Note: the PDK is modified. The flow below ran on ASAP7 with modified .lib files, in which the cells' delays, pin capacitances and power were randomly rescaled. The results are therefore not those of the original ASAP7. The other PDK files (.lef, .gds, wire RC) are unchanged.

==> src/rtl/mem_stage_pkg.sv <==
// Shared definitions for the MIPS MEM stage: write-back select codes,
// access FSM encodings and the EX_MEM bundle field positions.
package mem_stage_pkg;

    localparam logic [1:0] MTR_ALU = 2'b00;
    localparam logic [1:0] MTR_MEM = 2'b01;
    localparam logic [1:0] MTR_PC4 = 2'b10;

    typedef enum logic {
        ST_IDLE   = 1'b0,
        ST_ACCESS = 1'b1
    } mem_state_e;

    localparam int EXM_ALU_MSB = 63;
    localparam int EXM_ALU_LSB = 32;
    localparam int EXM_WD_MSB  = 31;
    localparam int EXM_WD_LSB  = 0;

endpackage

==> src/rtl/mem_access_fsm.sv <==
// Data-memory bus handshake: access state, timeout counter, request,
// pipeline stall and bus-error pulse.
//
// state     | meaning
// ST_IDLE   | no bus request outstanding
// ST_ACCESS | DMemValid high, waiting for DMemReady or timeout
import mem_stage_pkg::*;

module mem_access_fsm #(
    parameter int TIMEOUT_CYCLES = 255
) (
    input  logic clk,
    input  logic rst_n,
    input  logic i_start,
    input  logic i_ready,
    output logic o_valid,
    output logic o_stall,
    output logic o_abort,
    output logic o_bus_err
);

    localparam logic [7:0] LP_CNT_LAST = 8'(TIMEOUT_CYCLES - 1);

    mem_state_e r_state;
    mem_state_e w_state_nxt;
    logic [7:0] r_cnt;
    logic [7:0] w_cnt_nxt;
    logic       r_bus_err;
    logic       w_access;
    logic       w_timeout;

    assign w_access  = (r_state == ST_ACCESS);
    // A ready arriving on the last allowed cycle still counts as completion.
    assign w_timeout = w_access & ~i_ready & (r_cnt == LP_CNT_LAST);

    always_ff @(posedge clk or negedge rst_n) begin
        if (!rst_n) begin
            r_state   <= ST_IDLE;
            r_cnt     <= '0;
            r_bus_err <= 1'b0;
        end else begin
            r_state   <= w_state_nxt;
            r_cnt     <= w_cnt_nxt;
            r_bus_err <= w_timeout;
        end
    end

    always_comb begin
        w_state_nxt = r_state;
        w_cnt_nxt   = r_cnt;
        if (i_start) begin
            w_state_nxt = ST_ACCESS;
            w_cnt_nxt   = '0;
        end else begin
            case (r_state)
                ST_IDLE: w_state_nxt = ST_IDLE;
                ST_ACCESS: begin
                    if (i_ready || w_timeout) begin
                        w_state_nxt = ST_IDLE;
                    end else begin
                        w_cnt_nxt = r_cnt + 8'd1;
                    end
                end
                default: w_state_nxt = ST_IDLE;
            endcase
        end
    end

    assign o_valid   = w_access;
    assign o_stall   = w_access & ~i_ready;
    assign o_abort   = w_timeout;
    assign o_bus_err = r_bus_err;

endmodule

==> src/rtl/mem_stage.sv <==
// MEM stage of the 5-stage MIPS pipeline: EX/MEM and MEM/WB registers,
// misalignment check, write-back select and forwarding outputs.
import mem_stage_pkg::*;

module mem_stage #(
    parameter int TIMEOUT_CYCLES = 255
) (
    input  logic        clk,
    input  logic        rst_n,
    input  logic [63:0] EX_MEM,
    input  logic        EX_MemRead,
    input  logic        EX_MemWrite,
    input  logic        EX_RegWrite,
    input  logic [1:0]  EX_MemToReg,
    input  logic [4:0]  EX_WriteRegister,
    input  logic [31:0] EX_PC4,
    input  logic        DMemReady,
    input  logic [31:0] DMemReadData,
    output logic        DMemValid,
    output logic        DMemWrite,
    output logic [31:0] DMemAddr,
    output logic [31:0] DMemWriteData,
    output logic        MEM_Stall,
    output logic        MEM_AddrExc,
    output logic        MEM_BusErr,
    output logic        MEM_RegWrite,
    output logic [4:0]  MEM_WriteRegister,
    output logic [31:0] MEM_RegWriteData,
    output logic        WB_RegWrite,
    output logic [4:0]  WB_WriteRegister,
    output logic [31:0] WB_RegWriteData
);

    logic [31:0] r_alu_out;
    logic [31:0] r_wdata;
    logic        r_mem_read;
    logic        r_mem_write;
    logic        r_reg_write;
    logic [1:0]  r_mtr;
    logic [4:0]  r_wreg;
    logic [31:0] r_pc4;
    logic        r_addr_exc;

    logic        r_wb_reg_write;
    logic [4:0]  r_wb_wreg;
    logic [31:0] r_wb_data;

    logic [31:0] w_ex_alu;
    logic [31:0] w_ex_wd;
    logic        w_ex_mem_op;
    logic        w_misalign;
    logic        w_capture;
    logic        w_start;
    logic        w_valid;
    logic        w_stall;
    logic        w_abort;
    logic [31:0] w_wb_mux;

    assign w_ex_alu    = EX_MEM[EXM_ALU_MSB:EXM_ALU_LSB];
    assign w_ex_wd     = EX_MEM[EXM_WD_MSB:EXM_WD_LSB];
    assign w_ex_mem_op = EX_MemRead | EX_MemWrite;
    assign w_misalign  = w_ex_mem_op & (w_ex_alu[1:0] != 2'b00);
    assign w_capture   = ~w_stall;
    assign w_start     = w_capture & w_ex_mem_op & ~w_misalign;

    mem_access_fsm #(
        .TIMEOUT_CYCLES(TIMEOUT_CYCLES)
    ) u_fsm (
        .clk      (clk),
        .rst_n    (rst_n),
        .i_start  (w_start),
        .i_ready  (DMemReady),
        .o_valid  (w_valid),
        .o_stall  (w_stall),
        .o_abort  (w_abort),
        .o_bus_err(MEM_BusErr)
    );

    always_ff @(posedge clk or negedge rst_n) begin
        if (!rst_n) begin
            r_alu_out   <= '0;
            r_wdata     <= '0;
            r_mem_read  <= 1'b0;
            r_mem_write <= 1'b0;
            r_reg_write <= 1'b0;
            r_mtr       <= MTR_ALU;
            r_wreg      <= '0;
            r_pc4       <= '0;
            r_addr_exc  <= 1'b0;
        end else begin
            r_addr_exc <= w_capture & w_misalign;
            if (w_capture) begin
                r_alu_out   <= w_ex_alu;
                r_wdata     <= w_ex_wd;
                r_mem_read  <= EX_MemRead & ~w_misalign;
                r_mem_write <= EX_MemWrite & ~w_misalign;
                r_reg_write <= EX_RegWrite & ~w_misalign;
                r_mtr       <= EX_MemToReg;
                r_wreg      <= EX_WriteRegister;
                r_pc4       <= EX_PC4;
            end else if (w_abort) begin
                // Aborted op must not be retired by the following non-stall cycle.
                r_mem_read  <= 1'b0;
                r_mem_write <= 1'b0;
                r_reg_write <= 1'b0;
            end
        end
    end

    always_comb begin
        w_wb_mux = r_alu_out;
        case (r_mtr)
            MTR_MEM: w_wb_mux = DMemReadData;
            MTR_PC4: w_wb_mux = r_pc4;
            default: w_wb_mux = r_alu_out;
        endcase
    end

    always_ff @(posedge clk or negedge rst_n) begin
        if (!rst_n) begin
            r_wb_reg_write <= 1'b0;
            r_wb_wreg      <= '0;
            r_wb_data      <= '0;
        end else if (w_stall) begin
            r_wb_reg_write <= 1'b0;
        end else begin
            r_wb_reg_write <= r_reg_write & ~r_mem_write;
            r_wb_wreg      <= r_wreg;
            r_wb_data      <= w_wb_mux;
        end
    end

    assign DMemValid     = w_valid;
    assign DMemWrite     = r_mem_write;
    assign DMemAddr      = r_alu_out;
    assign DMemWriteData = r_wdata;
    assign MEM_Stall     = w_stall;
    assign MEM_AddrExc   = r_addr_exc;

    assign MEM_RegWrite      = r_reg_write & ~w_valid;
    assign MEM_WriteRegister = r_wreg;
    assign MEM_RegWriteData  = (r_mtr == MTR_PC4) ? r_pc4 : r_alu_out;

    assign WB_RegWrite      = r_wb_reg_write;
    assign WB_WriteRegister = r_wb_wreg;
    assign WB_RegWriteData  = r_wb_data;

endmodule

==> config.mk <==
export PLATFORM = asap7
export DESIGN_NAME = mem_stage
export DESIGN_NICKNAME = d
export VERILOG_FILES = /design/src/rtl/mem_stage_pkg.sv /design/src/rtl/mem_access_fsm.sv /design/src/rtl/mem_stage.sv
export SDC_FILE = /design/constraint.sdc
export NUM_CORES = 1
export LEC_CHECK = 0
export BUFFER_PORTS_ARGS = -buffer_cell BUFx2_ASAP7_75t_R
export CAP_MARGIN = 20
export CORE_MARGIN = 0.75
export CORE_UTILIZATION = 50
export CORNER = TC
export DETAILED_ROUTE_END_ITERATION = 16
export HOLD_SLACK_MARGIN = 2.0
export PLACE_DENSITY = 0.78
export SLEW_MARGIN = 10
export SYNTH_ARGS = -nofsm -noshare
export SYNTH_HDL_FRONTEND = slang
export SYNTH_SLANG_ARGS = --single-unit
export TC_NLDM_LIB_FILES = /design/modified/asap7sc7p5t_AO_RVT_TT_nldm_211120.lib /design/modified/asap7sc7p5t_INVBUF_RVT_TT_nldm_220122.lib /design/modified/asap7sc7p5t_OA_RVT_TT_nldm_211120.lib /design/modified/asap7sc7p5t_SIMPLE_RVT_TT_nldm_211120.lib /design/modified/asap7sc7p5t_SEQ_RVT_TT_nldm_220123.lib
export TNS_END_PERCENT = 20
==> constraint.sdc <==
# times in ps, capacitances in fF
create_clock -name clk -period 770 [get_ports clk]
set_clock_uncertainty 15 [all_clocks]
set_input_delay 154 -clock clk [delete_from_list [all_inputs] [get_ports clk]]
set_output_delay 154 -clock clk [all_outputs]
set_load 1 [all_outputs]
==> asap7_excerpts/config.mk <==
# From asap7/config.mk (excerpt)
# The design's config.mk overrides what is set with ?=.
export DONT_USE_CELLS          = *x1p*_ASAP7* *xp*_ASAP7*
export DONT_USE_CELLS          += SDF* ICG*
export IO_PLACER_H             ?= M4
export IO_PLACER_V             ?= M5
export MIN_ROUTING_LAYER       ?= M2
export MIN_CLK_ROUTING_LAYER   ?= M4
export MAX_ROUTING_LAYER       ?= M7
==> asap7_excerpts/tech.lef <==
# From asap7/lef/asap7_tech_1x_201209.lef (excerpt)
LAYER M1
  TYPE ROUTING ;
  DIRECTION VERTICAL ;
  PITCH 0.036 ;
  WIDTH 0.018 ;
END M1
LAYER M2
  TYPE ROUTING ;
  DIRECTION HORIZONTAL ;
  WIDTH 0.018 ;
  PITCH 0.045 0.036 ;
END M2
LAYER M3
  TYPE ROUTING ;
  DIRECTION VERTICAL ;
  PITCH 0.036 ;
  WIDTH 0.018 ;
END M3
LAYER M4
  TYPE ROUTING ;
  DIRECTION HORIZONTAL ;
  PITCH 0.048 ;
  WIDTH 0.024 ;
END M4
LAYER M5
  TYPE ROUTING ;
  DIRECTION VERTICAL ;
  PITCH 0.048 ;
  WIDTH 0.024 ;
END M5
LAYER M6
  TYPE ROUTING ;
  DIRECTION HORIZONTAL ;
  PITCH 0.064 ;
  WIDTH 0.032 ;
END M6
LAYER M7
  TYPE ROUTING ;
  DIRECTION VERTICAL ;
  PITCH 0.064 ;
  WIDTH 0.032 ;
  TYPE ROUTING ;
  DIRECTION VERTICAL ;
END M7
# From asap7/lef/asap7sc7p5t_28_R_1x_220121a.lef (excerpt)
SITE asap7sc7p5t
  CLASS CORE ;
  SIZE 0.054 BY 0.270 ;
END asap7sc7p5t
==> asap7_excerpts/setRC.tcl <==
# From asap7/setRC.tcl (excerpt)
# Resistance in kohm and capacitance in fF, per um of wire. Final timing uses extracted values instead.
set_layer_rc -layer M2 -resistance 4.62311E-02 -capacitance 1.84542E-01
set_layer_rc -layer M3 -resistance 3.63251E-02 -capacitance 1.53955E-01
set_layer_rc -layer M4 -resistance 2.03083E-02 -capacitance 1.89434E-01
set_layer_rc -layer M5 -resistance 1.93005E-02 -capacitance 1.71593E-01
set_layer_rc -layer M6 -resistance 1.18619E-02 -capacitance 1.76146E-01
set_layer_rc -layer M7 -resistance 1.25311E-02 -capacitance 1.47030E-01
set_wire_rc -signal -resistance 3.23151E-02 -capacitance 1.73323E-01
set_wire_rc -clock -resistance 5.13971E-02 -capacitance 1.44549E-01
==> asap7_excerpts/modified/cells.lib <==
/* modified .lib (not the original values) */
/* Excerpt of the modified library that the flow read. It holds, for a selection of cell families,
   the type with the most total area after synthesis of the first run. It also covers part of the
   worst setup path after layout of the first run. Delay tables are given for some arcs of that
   path, cut to the rows and columns near its slews and loads. Of an arc's conditions, only those
   that set its delay on the path are kept. The other tables are samples, cut to their first index
   points. All files have the units and conditions of the first. Other cells, attributes and tables
   are omitted. */
/* /design/modified/asap7sc7p5t_AO_RVT_TT_nldm_211120.lib (modified) */
library (asap7sc7p5t_AO_RVT_TT_nldm_211120) {
  delay_model : table_lookup;
  capacitive_load_unit (1,ff);
  leakage_power_unit : "1pW";
  time_unit : "1ps";
  voltage_unit : "1V";
  nom_voltage : 0.7;
  lu_table_template (delay_template_7x7_x1) {
    variable_1 : input_net_transition;
    variable_2 : total_output_net_capacitance;
  }
  power_lut_template (power_template_7x7_x1) {
    variable_1 : input_transition_time;
    variable_2 : total_output_net_capacitance;
  }
  cell (AO21x1_ASAP7_75t_R) {
    area : 0.08748;
    leakage_power () {
      value : 118.906;
    }
    pin (Y) {
      direction : output;
      function : "(A1 * A2) + (B)";
      timing () {
        related_pin : "A1";
        timing_sense : positive_unate;
        timing_type : combinational;
        cell_rise (delay_template_7x7_x1) {
          index_1 ("5, 10");
          index_2 ("0.72, 1.44, 2.88");
          values ( \
            "14.4725, 17.3131, 22.4747", \
            "15.4342, 18.2734, 23.4303" \
          );
        }
      }
      internal_power () {
        related_pin : "B";
        when : "(!A1 * !A2)";
        rise_power (power_template_7x7_x1) {
          index_1 ("5, 10, 20");
          index_2 ("0.72, 1.44");
          values ( \
            "0.0677182, 0.0704344", \
            "0.064931, 0.0674938", \
            "0.0622001, 0.06436" \
          );
        }
      }
    }
    pin (A1) {
      direction : input;
      capacitance : 0.500422;
    }
    pin (A2) {
      direction : input;
      capacitance : 0.513018;
    }
    pin (B) {
      direction : input;
      capacitance : 0.513663;
    }
  }
}
/* /design/modified/asap7sc7p5t_INVBUF_RVT_TT_nldm_220122.lib (modified) */
library (asap7sc7p5t_INVBUF_RVT_TT_nldm_211120) {
  lu_table_template (delay_template_7x7_x1) {
    variable_1 : input_net_transition;
    variable_2 : total_output_net_capacitance;
  }
  cell (BUFx2_ASAP7_75t_R) {
    area : 0.0729;
    leakage_power () {
      value : 113.234;
    }
    pin (Y) {
      direction : output;
      function : "A";
      timing () {
        related_pin : "A";
        timing_sense : positive_unate;
        timing_type : combinational;
        cell_rise (delay_template_7x7_x1) {
          index_1 ("10, 20, 40, 80");
          index_2 ("1.44, 2.88");
          values ( \
            "24.4303, 28.6681", \
            "28.6479, 32.9143", \
            "35.6415, 40.0416", \
            "45.1184, 49.6495" \
          );
        }
      }
    }
    pin (A) {
      direction : input;
      capacitance : 0.496879;
    }
  }
  cell (INVx1_ASAP7_75t_R) {
    area : 0.04374;
    leakage_power () {
      value : 46.5545;
    }
    pin (Y) {
      direction : output;
      function : "!A";
    }
    pin (A) {
      direction : input;
      capacitance : 0.570334;
    }
  }
  cell (INVx3_ASAP7_75t_R) {
    area : 0.0729;
    pin (Y) {
      direction : output;
      function : "!A";
      timing () {
        related_pin : "A";
        timing_sense : negative_unate;
        timing_type : combinational;
        cell_fall (delay_template_7x7_x1) {
          index_1 ("40, 80, 160");
          index_2 ("23.04, 46.08");
          values ( \
            "35.663, 57.3727", \
            "47.534, 69.5338", \
            "64.5604, 93.7669" \
          );
        }
      }
    }
    pin (A) {
      direction : input;
      capacitance : 1.62551;
    }
  }
}
/* /design/modified/asap7sc7p5t_OA_RVT_TT_nldm_211120.lib (modified) */
library (asap7sc7p5t_OA_RVT_TT_nldm_211120) {
  lu_table_template (delay_template_7x7_x1) {
    variable_1 : input_net_transition;
    variable_2 : total_output_net_capacitance;
  }
  cell (OA21x2_ASAP7_75t_R) {
    area : 0.10206;
    leakage_power () {
      value : 122.697;
    }
    pin (Y) {
      direction : output;
      function : "(A1 * B) + (A2 * B)";
      timing () {
        related_pin : "B";
        timing_sense : positive_unate;
        timing_type : combinational;
        when : "(A1 * !A2)";
        cell_rise (delay_template_7x7_x1) {
          index_1 ("40, 80");
          index_2 ("1.44, 2.88");
          values ( \
            "40.1344, 45.2236", \
            "48.488, 53.7156" \
          );
        }
      }
    }
    pin (A1) {
      direction : input;
      capacitance : 0.643433;
    }
    pin (A2) {
      direction : input;
      capacitance : 0.678474;
    }
    pin (B) {
      direction : input;
      capacitance : 0.664279;
    }
  }
}
/* /design/modified/asap7sc7p5t_SIMPLE_RVT_TT_nldm_211120.lib (modified) */
library (asap7sc7p5t_SIMPLE_RVT_TT_nldm_211120) {
  lu_table_template (delay_template_7x7_x1) {
    variable_1 : input_net_transition;
    variable_2 : total_output_net_capacitance;
  }
  power_lut_template (power_template_7x7_x1) {
    variable_1 : input_transition_time;
    variable_2 : total_output_net_capacitance;
  }
  cell (AND2x2_ASAP7_75t_R) {
    area : 0.08748;
    leakage_power () {
      value : 193.224;
    }
    pin (Y) {
      direction : output;
      function : "(A * B)";
      internal_power () {
        related_pin : "B";
        rise_power (power_template_7x7_x1) {
          index_1 ("5, 10");
          index_2 ("1.44, 2.88");
          values ( \
            "0.194358, 0.203157", \
            "0.190604, 0.199306" \
          );
        }
      }
    }
    pin (A) {
      direction : input;
      capacitance : 0.420494;
    }
    pin (B) {
      direction : input;
      capacitance : 0.4579;
    }
  }
  cell (AND2x4_ASAP7_75t_R) {
    area : 0.1458;
    pin (Y) {
      direction : output;
      function : "(A * B)";
      timing () {
        related_pin : "A";
        timing_sense : positive_unate;
        timing_type : combinational;
        cell_fall (delay_template_7x7_x1) {
          index_1 ("20, 40, 80");
          index_2 ("46.08, 92.16");
          values ( \
            "82.1295, 132.133", \
            "91.1744, 141.206", \
            "104.78, 154.69" \
          );
        }
      }
    }
    pin (A) {
      direction : input;
      capacitance : 0.889853;
    }
    pin (B) {
      direction : input;
      capacitance : 0.858183;
    }
  }
  cell (NAND2x1_ASAP7_75t_R) {
    area : 0.08748;
    leakage_power () {
      value : 94.8849;
    }
    pin (Y) {
      direction : output;
      function : "(!A) + (!B)";
      timing () {
        related_pin : "B";
        timing_sense : negative_unate;
        timing_type : combinational;
        cell_rise (delay_template_7x7_x1) {
          index_1 ("160, 320");
          index_2 ("0.72, 1.44");
          values ( \
            "51.9191, 65.5517", \
            "73.6585, 91.4016" \
          );
        }
      }
    }
    pin (A) {
      direction : input;
      capacitance : 1.0793;
    }
    pin (B) {
      direction : input;
      capacitance : 1.07946;
    }
  }
  cell (NOR2x1_ASAP7_75t_R) {
    area : 0.08748;
    leakage_power () {
      value : 64.009;
    }
    pin (Y) {
      direction : output;
      function : "(!A * !B)";
      timing () {
        related_pin : "A";
        timing_sense : negative_unate;
        timing_type : combinational;
        cell_rise (delay_template_7x7_x1) {
          index_1 ("5, 10");
          index_2 ("0.72, 1.44, 2.88");
          values ( \
            "10.2557, 13.356, 19.4637", \
            "11.9173, 15.042, 21.1814" \
          );
        }
      }
    }
    pin (A) {
      direction : input;
      capacitance : 0.821115;
    }
    pin (B) {
      direction : input;
      capacitance : 0.834088;
    }
  }
  cell (OR3x1_ASAP7_75t_R) {
    area : 0.08748;
    leakage_power () {
      value : 62.2355;
    }
    pin (Y) {
      direction : output;
      function : "(A) + (B) + (C)";
      timing () {
        related_pin : "A";
        timing_sense : positive_unate;
        timing_type : combinational;
        cell_rise (delay_template_7x7_x1) {
          index_1 ("5, 10, 20");
          index_2 ("0.72, 1.44, 2.88");
          values ( \
            "13.0386, 16.0377, 21.7371", \
            "14.6808, 17.6742, 23.3826", \
            "17.4983, 20.499, 26.2136" \
          );
        }
      }
    }
    pin (A) {
      direction : input;
      capacitance : 0.544188;
    }
    pin (B) {
      direction : input;
      capacitance : 0.508817;
    }
    pin (C) {
      direction : input;
      capacitance : 0.50908;
    }
  }
  cell (TIEHIx1_ASAP7_75t_R) {
    area : 0.04374;
    leakage_power () {
      value : 1.11358;
    }
    pin (H) {
      direction : output;
      function : "1";
    }
  }
  cell (XNOR2x2_ASAP7_75t_R) {
    area : 0.16038;
    leakage_power () {
      value : 245.998;
    }
    pin (Y) {
      direction : output;
      function : "(A * B) + (!A * !B)";
      timing () {
        related_pin : "A";
        timing_sense : positive_unate;
        timing_type : combinational;
        when : "B";
        cell_rise (delay_template_7x7_x1) {
          index_1 ("5, 10");
          index_2 ("1.44, 2.88, 5.76");
          values ( \
            "23.4613, 27.4207, 34.2203", \
            "24.6983, 28.6572, 35.4582" \
          );
        }
      }
    }
    pin (A) {
      direction : input;
      capacitance : 1.01156;
    }
    pin (B) {
      direction : input;
      capacitance : 0.977962;
    }
  }
}
/* /design/modified/asap7sc7p5t_SEQ_RVT_TT_nldm_220123.lib (modified) */
library (asap7sc7p5t_SEQ_RVT_TT_nldm_220123) {
  lu_table_template (delay_template_7x7) {
    variable_1 : input_net_transition;
    variable_2 : total_output_net_capacitance;
  }
  power_lut_template (passive_power_template_7x1) {
    variable_1 : input_transition_time;
  }
  cell (DFFASRHQNx1_ASAP7_75t_R) {
    area : 0.37908;
    leakage_power () {
      value : 207.76;
    }
    pin (QN) {
      direction : output;
      function : "IQN";
      timing () {
        related_pin : "CLK";
        timing_sense : non_unate;
        timing_type : rising_edge;
        cell_rise (delay_template_7x7) {
          index_1 ("20, 40, 80");
          index_2 ("1.44, 2.88");
          values ( \
            "87.427, 99.5333", \
            "95.3267, 107.449", \
            "106.548, 118.67" \
          );
        }
      }
    }
    pin (CLK) {
      direction : input;
      capacitance : 0.416609;
      internal_power () {
        when : "(!D * !RESETN * !SETN * !QN)";
        rise_power (passive_power_template_7x1) {
          index_1 ("5, 10, 20");
          values ( \
            "0.221622, 0.21921, 0.215159" \
          );
        }
      }
    }
    pin (D) {
      direction : input;
      capacitance : 0.505511;
    }
    pin (RESETN) {
      direction : input;
      capacitance : 0.665811;
    }
    pin (SETN) {
      direction : input;
      capacitance : 0.971505;
    }
    ff (IQN,IQNN) {
      clear : "!SETN";
      clocked_on : "CLK";
      next_state : "!D";
      preset : "!RESETN";
    }
  }
}
Results with the modified .lib:
Cells and area after synthesis of the first run, for the excerpt's cell types
{"cell": "DFFASRHQNx1", "n": 154, "total_area_um2": 58.378}
{"cell": "AND2x2", "n": 137, "total_area_um2": 11.985}
{"cell": "AO21x1", "n": 111, "total_area_um2": 9.710}
{"cell": "NAND2x1", "n": 90, "total_area_um2": 7.873}
{"cell": "OA21x2", "n": 62, "total_area_um2": 6.328}
{"cell": "INVx1", "n": 121, "total_area_um2": 5.293}
{"cell": "BUFx2", "n": 41, "total_area_um2": 2.989}
{"cell": "NOR2x1", "n": 28, "total_area_um2": 2.449}
{"cell": "OR3x1", "n": 18, "total_area_um2": 1.575}
{"cell": "XNOR2x2", "n": 2, "total_area_um2": 0.321}
{"cell": "AND2x4", "n": 1, "total_area_um2": 0.146}
{"cell": "INVx3", "n": 1, "total_area_um2": 0.073}
{"cell": "TIEHIx1", "n": 1, "total_area_um2": 0.044}
{"cell": "other types (16)", "n": 101, "total_area_um2": 13.866}
{"cell": "all cells", "n": 868, "total_area_um2": 121.029}

Slew, load and delay along the final worst setup path of the first run
Extracted parasitics: loads include the wires, and delays are computed at the effective capacitance, not at the whole load.
{"block": "layout_launch", "kind": "register -> output", "launch_clock_arrival_ps": 109.6}
{"cell": "DFFASRHQNx1", "pins": "CLK -> QN", "edge_in_out": "rise -> rise", "input_wire_delay_ps": 0.0, "input_slew_ps": 21.6, "fanout": 2, "output_load_fF": 2.25, "cell_delay_ps": 94.8}
{"cell": "INVx3", "pins": "A -> Y", "edge_in_out": "rise -> fall", "input_wire_delay_ps": 0.1, "input_slew_ps": 48.3, "fanout": 34, "output_load_fF": 26.17, "cell_delay_ps": 38.5}
{"cell": "AND2x4", "pins": "A -> Y", "edge_in_out": "fall -> fall", "input_wire_delay_ps": 6.3, "input_slew_ps": 65.1, "fanout": 57, "output_load_fF": 57.63, "cell_delay_ps": 89.3}
{"cell": "NAND2x1", "pins": "B -> Y", "edge_in_out": "fall -> rise", "input_wire_delay_ps": 44.3, "input_slew_ps": 203.3, "fanout": 1, "output_load_fF": 0.74, "cell_delay_ps": 58.3}
{"cell": "OA21x2", "pins": "B -> Y", "edge_in_out": "rise -> rise", "input_wire_delay_ps": 0.1, "input_slew_ps": 62.9, "fanout": 1, "output_load_fF": 0.67, "cell_delay_ps": 42.2}
{"cell": "BUFx2", "pins": "A -> Y", "edge_in_out": "rise -> rise", "input_wire_delay_ps": 0.1, "input_slew_ps": 21.1, "fanout": 1, "output_load_fF": 1.30, "cell_delay_ps": 28.6}
{"block": "layout_capture", "t_arrival_ps": 512.1, "required_ps": 601.0, "path_slack_ps": 88.9}

Results with the modified .lib:
==> results.json, run 1 <==
{
  "cp_max_fo": 57,
  "grt_max_degree": 95,
  "ir_drop_uv": 1400,
  "die_h_um": 17.1,
  "async_flop_share": 1.00,
  "fmax_mhz": 1470,
  "worstMarginPinSlew_ps": 239,
  "port_buffers": 285,
  "design_area_sq_um": 154,
  "register_area_sq_um": 58.4,
  "die_area_sq_um": 291,
  "worstSkewPairLatency_ps": 113,
  "vias": 9149,
  "end_kind": "output pin",
  "ioPinCount": 286,
  "drt_wl_total_um": 2730,
  "avgSynthCellArea_sq_um": 0.139,
  "dpl_cell_area_sq_um": 147,
  "cpPeakStageDelay_ps": 95,
  "setup_viol": 0,
  "post-place-cells": 1367,
  "syn2layout_area_growth_pct": 27.3,
  "fillers": 1308,
  "synth_flop_cell": "DFFASRHQNx1",
  "clkSinkCount": 154,
  "yosysMostFrequentCell": "DFFASRHQNx1",
  "dr_wl_m3_um": 1270,
  "root_buffer": "BUFx4",
  "cts_setup_buffers": 0,
  "wl_per_cell_um": 1.95,
  "critical_path_class": "reg -> out",
  "arrival_ps": 512,
  "dr_wl_m4_um": 315,
  "synth_top_area_frac": 0.482,
  "crit_required_ps": 601,
  "first_iter_violations": 213,
  "start_util": 0.506,
  "rsz0062_at_grt": "no",
  "netlist_top_cells_count": "DFFASRHQNx1 (154), AND2x2 (137), INVx1 (121), AO21x1 (111), NAND2x1 (90)",
  "syn_area_sq_um": 121,
  "hold_viol": 0,
  "synthCells": 868,
  "multi_input_comb_area_sq_um": 51.9,
  "min_from": "EX_MEM[29]",
  "slew_headroom": 0.252,
  "seq_area_frac_synth": 0.482,
  "die_w_um": 17.1,
  "ant_nets": 0,
  "yosysTopAreaCell": "DFFASRHQNx1",
  "fin_util": 0.644,
  "min_period_over_period": 0.885,
  "wl_m2_um": 964,
  "grt_pass1_wl_um": 4220,
  "hp-class": "in -> reg",
  "clk_pin_slew_ps": 26,
  "grt-ovfl-total": 0,
  "start_kind": "flip-flop",
  "cts_tree": "done",
  "crit_path_top_delay_cell": "DFFASRHQNx1",
  "cts_max_level": 4,
  "r2r_start": "u_fsm.o_valid",
  "finalWeightedCongestion": 0.554,
  "startpoint": "r_mtr[1]",
  "finalNonFillerCells": 1399,
  "first_pass_iters": 4,
  "maxCapViolCount": 0,
  "synthTopCellsByArea": "DFFASRHQNx1 (48%), AND2x2 (9.9%), AO21x1 (8.0%)",
  "post_cts_resized": 0,
  "top_layer": "M5",
  "holdBufCountCts": 0,
  "outcome": "finished clean",
  "track_usage": 0.113,
  "p_per_area_nw_per_um2": 3450,
  "nets": 1413,
  "crit_chain": "INVx3 -> AND2x4 -> NAND2x1 -> OA21x2 -> BUFx2",
  "tns_ps": 0,
  "yosys_warnings": 1,
  "cts_buffers": 17,
  "synth_seq_cells": 154,
  "coreArea_sq_um": 239,
  "drive_gt1_frac": 0.456,
  "slew_violations": 0,
  "rows": 57,
  "ys_types": 29,
  "dp_hpwl_um": 1930,
  "fin_crit_ps": 681,
  "diodes": 0,
  "ctsLongestPathBuffers": 2,
  "drc": 0,
  "p_leak_nw": 93.7,
  "drt-vias-per-instance": 6.54,
  "grt_pass1_vias": 8465
}
layout make-up:
cell class                      count  share of cell area
Clock inverter                     15              0.0214
Multi-Input combinational cell    530               0.337
Sequential cell                   154               0.379
Clock buffer                       17              0.0219
Inverter                          123              0.0354
Tie cell                          154              0.0437
Tap cell                          114              0.0216
Timing Repair Buffer              292               0.140
flip-flops by register name, indices dropped and copies added, names as in the netlist:
| register | flops |
|---|---|
| DMemAddr | 32 |
| r_mtr | 2 |
| r_pc4 | 32 |
| DMemWrite | 1 |
| r_reg_write | 1 |
| MEM_WriteRegister | 5 |
| WB_WriteRegister | 5 |
| u_fsm.r_cnt | 8 |
| WB_RegWrite | 1 |
| DMemWriteData | 32 |
| MEM_AddrExc | 1 |
| u_fsm.o_bus_err | 1 |
| WB_RegWriteData | 32 |
| u_fsm.o_valid | 1 |
final timing paths:
check / end / slack, ps / depth (start not counted)
max reg2reg: WB_RegWriteData[11] / 245 / 5
min in group asynchronous: r_pc4[10] / 46 / 1
min reg2reg: r_reg_write / 67 / 2
max in group asynchronous: DMemAddr[28] / 516 / 2
min: DMemWriteData[29] / 37 / 2
max: MEM_RegWriteData[11] / 89 / 5
cells in the final DEF, fill, tap and decap left out, types with 4 or more instances in the layout:
cell,count
AND2x2,137
AND3x1,12
AO21x1,111
BUFx10,16
BUFx2,284
BUFx3,4
CKINVDCx5p33,5
DFFASRHQNx1,154
INVx1,121
INVx5,5
NAND2x1,90
NOR2x1,28
OA211x2,28
OA21x2,62
OA31x2,24
OR3x1,18
TIEHIx1,154
kinds of logic (layout without fill, tap and decap cells):
kind of cell           after synthesis  count (layout)  share of synthesized area
AO/OA/AOI/OAI                      231             231                      0.209
XOR/XNOR                             4               4                    0.00530
buffers and inverters              183             447                     0.0883
flip-flops                         154             154                      0.482
other                                1             154                   0.000361
AND/OR/NAND/NOR                    295             295                      0.215
worst max-delay path: cells and delay by family (launching register included):
kind | cells | cell delay, ps
buffers and inverters | 2 | 67
AO/OA/AOI/OAI | 1 | 42
AND/OR/NAND/NOR | 2 | 148
flip-flops | 1 | 95
through the flow:
step                      hold WS (ps)  worst slack, ps  total power (W)
after global placement            66.8              219         0.000365
after detailed placement          68.2              217         0.000366
after floorplan                   68.2              343         0.000318
final                             37.0             88.9         0.000532
after CTS                         37.0              102         0.000535
after global routing              28.8             72.3         0.000554
power by group:
group	internal (W)	switching [W]	total, W
logic	0.0000694	0.0000862	0.000156
registers	0.000187	0.0000195	0.000206
clock network	0.0000676	0.000103	0.000170
routing by layer:
layer	GRT usage	up-vias
M5	0.0442	0
M6	0	0
M7	0	-
M1	-	3417
M3	0.222	668
M2	0.258	4869
M4	0.0367	195
Power figures use the tool's default switching activity.
==> run 2: changes to the inputs <==
--- a/config.mk
+++ b/config.mk
@@ -10,8 +10,10 @@
 export CORE_MARGIN = 0.75
 export CORE_UTILIZATION = 50
 export CORNER = TC
+export CTS_BUF_LIST = BUFx8_ASAP7_75t_R BUFx16f_ASAP7_75t_R
 export DETAILED_ROUTE_END_ITERATION = 16
 export HOLD_SLACK_MARGIN = 2.0
+export MAX_ROUTING_LAYER = M5
 export PLACE_DENSITY = 0.78
 export SLEW_MARGIN = 10
 export SYNTH_ARGS = -nofsm -noshare
Results with the modified .lib:
==> run 2 against run 1 <==
Clock power up 25%. Cell count stayed put. Core utilization increased by 0.55 points.
==> results.json, run 2 (synthesis results as in run 1) <==
{
  "crit_path_top_delay_cell": "DFFASRHQNx1",
  "hp-class": "in -> reg",
  "cts_max_level": 4,
  "outcome": "finished clean",
  "dr_wl_m3_um": 1230,
  "drc": 0,
  "p_total_w": 0.000576,
  "crit_required_ps": 601,
  "cts_buffers": 17,
  "final_common_cell": "BUFx2",
  "slew_headroom": 0.221,
  "ir_drop_uv": 1750,
  "die_h_um": 17.1,
  "wl_m2_um": 967,
  "drt-vias-per-instance": 6.46,
  "rows": 57,
  "fin_crit_ps": 672,
  "dp_hpwl_um": 1940,
  "design_area_sq_um": 155,
  "finalNonFillerCells": 1399,
  "root_buffer": "BUFx8",
  "start_kind": "flip-flop",
  "hold_viol": 0,
  "diodes": 0,
  "clkSinkCount": 154,
  "syn2layout_area_growth_pct": 28.4,
  "hold_ws_ps": 52.0,
  "nets": 1413,
  "min_period_over_period": 0.872,
  "port_buffers": 285,
  "critical_path_class": "reg -> out",
  "ant_nets": 0,
  "cpPeakStageDelay_ps": 93,
  "setup_viol": 0,
  "clk_pin_slew_ps": 19,
  "worstSkewPairLatency_ps": 100,
  "first_iter_violations": 189,
  "post_cts_resized": 0,
  "cts_tree": "done",
  "track_usage": 0.148,
  "post-place-cells": 1367,
  "dr_wl_m4_um": 307,
  "cts_setup_buffers": 0,
  "grt_max_degree": 95,
  "tns_ps": 0,
  "dpl_cell_area_sq_um": 147,
  "rsz0062_at_grt": "no",
  "fmax_mhz": 1490,
  "finalWeightedCongestion": 0.601,
  "holdBufCountCts": 0,
  "p_leak_nw": 96.5,
  "grt_pass1_vias": 8366,
  "grt_pass1_wl_um": 4190,
  "end_kind": "output pin",
  "ctsLongestPathBuffers": 2,
  "coreArea_sq_um": 239,
  "cp_max_fo": 57,
  "grt-ovfl-total": 0,
  "final_cell_mix": "BUFx2 (284), DFFASRHQNx1 (154), TIEHIx1 (154)",
  "drive_gt1_frac": 0.456,
  "die_area_sq_um": 291,
  "maxCapViolCount": 0,
  "p_per_area_nw_per_um2": 3710,
  "die_w_um": 17.1,
  "arrival_ps": 503,
  "drt_wl_total_um": 2710,
  "slew_violations": 0,
  "vias": 9031,
  "start_util": 0.506,
  "crit_chain": "INVx3 -> AND2x4 -> NAND2x1 -> OA21x2 -> BUFx2",
  "worstMarginPinSlew_ps": 249,
  "first_pass_iters": 3,
  "ioPinCount": 286,
  "wl_per_cell_um": 1.94
}
[run 2: final timing paths]
kind                                     from                  end  slack [ps]  depth (start not counted)
worst max-delay path                 r_mtr[1]  MEM_RegWriteData[9]          98                          5
worst min register to register    r_reg_write          r_reg_write          66                          2
worst max register to register  u_fsm.o_valid  WB_RegWriteData[11]         235                          5
max in group asynchronous               rst_n  WB_RegWriteData[26]         505                          2
min in group asynchronous               rst_n            r_pc4[10]          55                          1
worst min-delay path               EX_MEM[19]    DMemWriteData[19]          52                          2
[run 2: layout make-up]
type | count | area [sq um]
clock inverters | 14 | 2.51
repair buffers | 292 | 21.6
clock buffers | 18 | 5.48
flip-flops and latches | 154 | 58.4
multi-input cells | 530 | 51.9
well taps | 114 | 3.32
tie cells | 154 | 6.74
fillers | 1302 | 83.9
inverters | 123 | 5.45
[run 2: power breakdown]
part / switching (W) / total, W / internal (W)
Sequential: 0.0000195 / 0.000207 / 0.000188
Combinational: 0.0000861 / 0.000156 / 0.0000694
Clock: 0.000110 / 0.000213 / 0.000104
Total: 0.000215 / 0.000576 / 0.000361
[run 2: critical path, delay by kind of cell, from the launching register on]
family,cells,cell delay (ps)
flops,1,93
buf+inv,2,65
compound gates,1,42
simple gates,2,151
[run 2: per-layer routing]
layer,track usage,vias to the layer above,part of all wire
M4,0.0407,200,0.11
M3,0.214,638,0.45
M6,-,0,0
M2,0.258,4776,0.36
M5,0.0500,0,0.076
M1,-,3417,-
M7,-,-,0
[run 2: per-stage QoR]
stage	worst slack (ps)	utilization
floorplan	343	-
global placement	220	0.616
detailed placement	216	0.616
CTS	110	0.649
global route	86.8	0.649
finish	98.2	0.649
==> run 3: changes to the inputs <==
--- a/config.mk
+++ b/config.mk
@@ -7,7 +7,7 @@
 export LEC_CHECK = 0
 export BUFFER_PORTS_ARGS = -buffer_cell BUFx2_ASAP7_75t_R
 export CAP_MARGIN = 20
-export CORE_MARGIN = 0.75
+export CORE_ASPECT_RATIO = 0.5
 export CORE_UTILIZATION = 50
 export CORNER = TC
 export CTS_BUF_LIST = BUFx8_ASAP7_75t_R BUFx16f_ASAP7_75t_R
Results with the modified .lib:
==> run 3 against run 2 <==
Count of clock-buffer cells in the layout increased by 1. Final area decreased by 1.5%. Worst hold slack got worse by 5.4 ps. Fmax increased by 1.3%. Sequential share of layout area increased by 0.58 points. Critical path depth decreased by 1. Largest cell class unchanged. Largest power group is now sequential cells. Highest routed layer unchanged.
==> results.json, run 3 (synthesis results as in run 1) <==
{
  "power_frac_comb": 0.277,
  "worstMarginPinSlew_ps": 273,
  "ioPinCount": 286,
  "pwr-share-clk": 0.361,
  "p_int_w": 0.000360,
  "drive_gt1_frac": 0.455,
  "clk_pin_slew_ps": 17,
  "startpoint": "r_mtr[0]",
  "crit_required_ps": 601,
  "track_usage": 0.147,
  "final_cell_mix": "BUFx2 (284), DFFASRHQNx1 (154), TIEHIx1 (154)",
  "start_kind": "flip-flop",
  "grt_pass1_vias": 8741,
  "die_w_um": 24.0,
  "grt_pass1_wl_um": 4450,
  "crit_path_top_delay_cell": "DFFASRHQNx1",
  "first_iter_violations": 200,
  "slew_violations": 0,
  "seqPwrFrac": 0.363,
  "cts_setup_buffers": 0,
  "wl_per_cell_um": 2.11,
  "clkSinkCount": 154,
  "die_area_sq_um": 312,
  "hp-class": "in -> async",
  "syn2layout_area_growth_pct": 26.5,
  "grt-ovfl-total": 0,
  "cts_buffers": 17,
  "cts_tree": "done",
  "p_leak_nw": 96.1,
  "drt-vias-per-instance": 6.75,
  "cts_max_level": 4,
  "vias": 9189,
  "hold_viol": 0,
  "final_common_cell": "BUFx2",
  "dp_hpwl_um": 2060,
  "rsz0062_at_grt": "no",
  "root_buffer": "BUFx8",
  "tns_ps": 0,
  "ir_drop_uv": 3500,
  "cp_top_family": "simple AND/OR/NAND/NOR gates",
  "path_buf_inv": 1,
  "drc": 0,
  "end_kind": "output pin",
  "crit_chain": "AND2x4 -> NAND2x1 -> OA21x2 -> BUFx2",
  "drt_wl_total_um": 2870,
  "port_buffers": 285,
  "coreArea_sq_um": 237,
  "grt_max_degree": 113,
  "start_util": 0.511,
  "cp_max_fo": 57,
  "diodes": 0,
  "nets": 1411,
  "holdBufCountCts": 0,
  "min_period_over_period": 0.861,
  "finalWeightedCongestion": 0.597,
  "post_cts_resized": 0,
  "die_h_um": 13.0,
  "setup_viol": 0,
  "ant_nets": 0,
  "switching_share": 0.368,
  "arrival_ps": 494,
  "worstSkewPairLatency_ps": 102,
  "ctsLongestPathBuffers": 2,
  "outcome": "finished clean",
  "rows": 40,
  "fmax_mhz": 1510,
  "slew_headroom": 0.148,
  "first_pass_iters": 4,
  "r2r_start": "u_fsm.o_valid",
  "cpPeakStageDelay_ps": 132,
  "p_total_w": 0.000570,
  "fin_crit_ps": 663,
  "maxCapViolCount": 0,
  "critical_path_class": "reg -> out",
  "p_per_area_nw_per_um2": 3730,
  "switching_power_w": 0.000210
}
[run 3: final timing paths]
path	end	slack, ps	cells after the start
max reg2reg	WB_RegWriteData[16]	256	5
min reg2reg	r_reg_write	69	2
min	r_pc4[5]	47	1
min in group clk	DMemWriteData[19]	48	2
max	MEM_RegWriteData[15]	107	4
max in group asynchronous	r_pc4[22]	496	2
[run 3: through the flow]
step                      instance area [sq um]  hold WS [ps]  utilization  std cells  setup WS (ps)
after global routing                        153          43.1        0.646       1362           87.7
final                                       153          46.6        0.646       1362            107
after detailed placement                    146          68.5        0.618       1331            189
after floorplan                             128          68.2            -       1021            343
after CTS                                   153          44.2        0.646       1362            102
after global placement                      146          68.1        0.618       1331            198
[run 3: final cells by class]
class / count / area (sq um)
flip-flops and latches: 154 / 58.4
inverters: 123 / 5.45
clock inverters: 12 / 1.09
well taps: 80 / 2.33
multi-input cells: 530 / 51.9
repair buffers: 290 / 21.5
fillers: 1267 / 83.7
clock buffers: 19 / 5.66
tie cells: 154 / 6.74
[run 3: routing by layer]
metal  routed length (um)  part of all wire  track usage
M3                   1390              0.48        0.225
M6                      0                 0            -
M7                      0                 0            -
M4                    251             0.087       0.0373
M2                    988              0.34        0.233
M5                    245             0.085       0.0597
[run 3: power groups by stage]
stage	Clock, W	Sequential [W]	Combinational [W]
after floorplan	0	0.000207	0.000111
after global placement	0	0.000210	0.000155
after detailed placement	0	0.000210	0.000158
after CTS	0.000207	0.000207	0.000158
after global routing	0.000215	0.000208	0.000167
final	0.000206	0.000207	0.000158
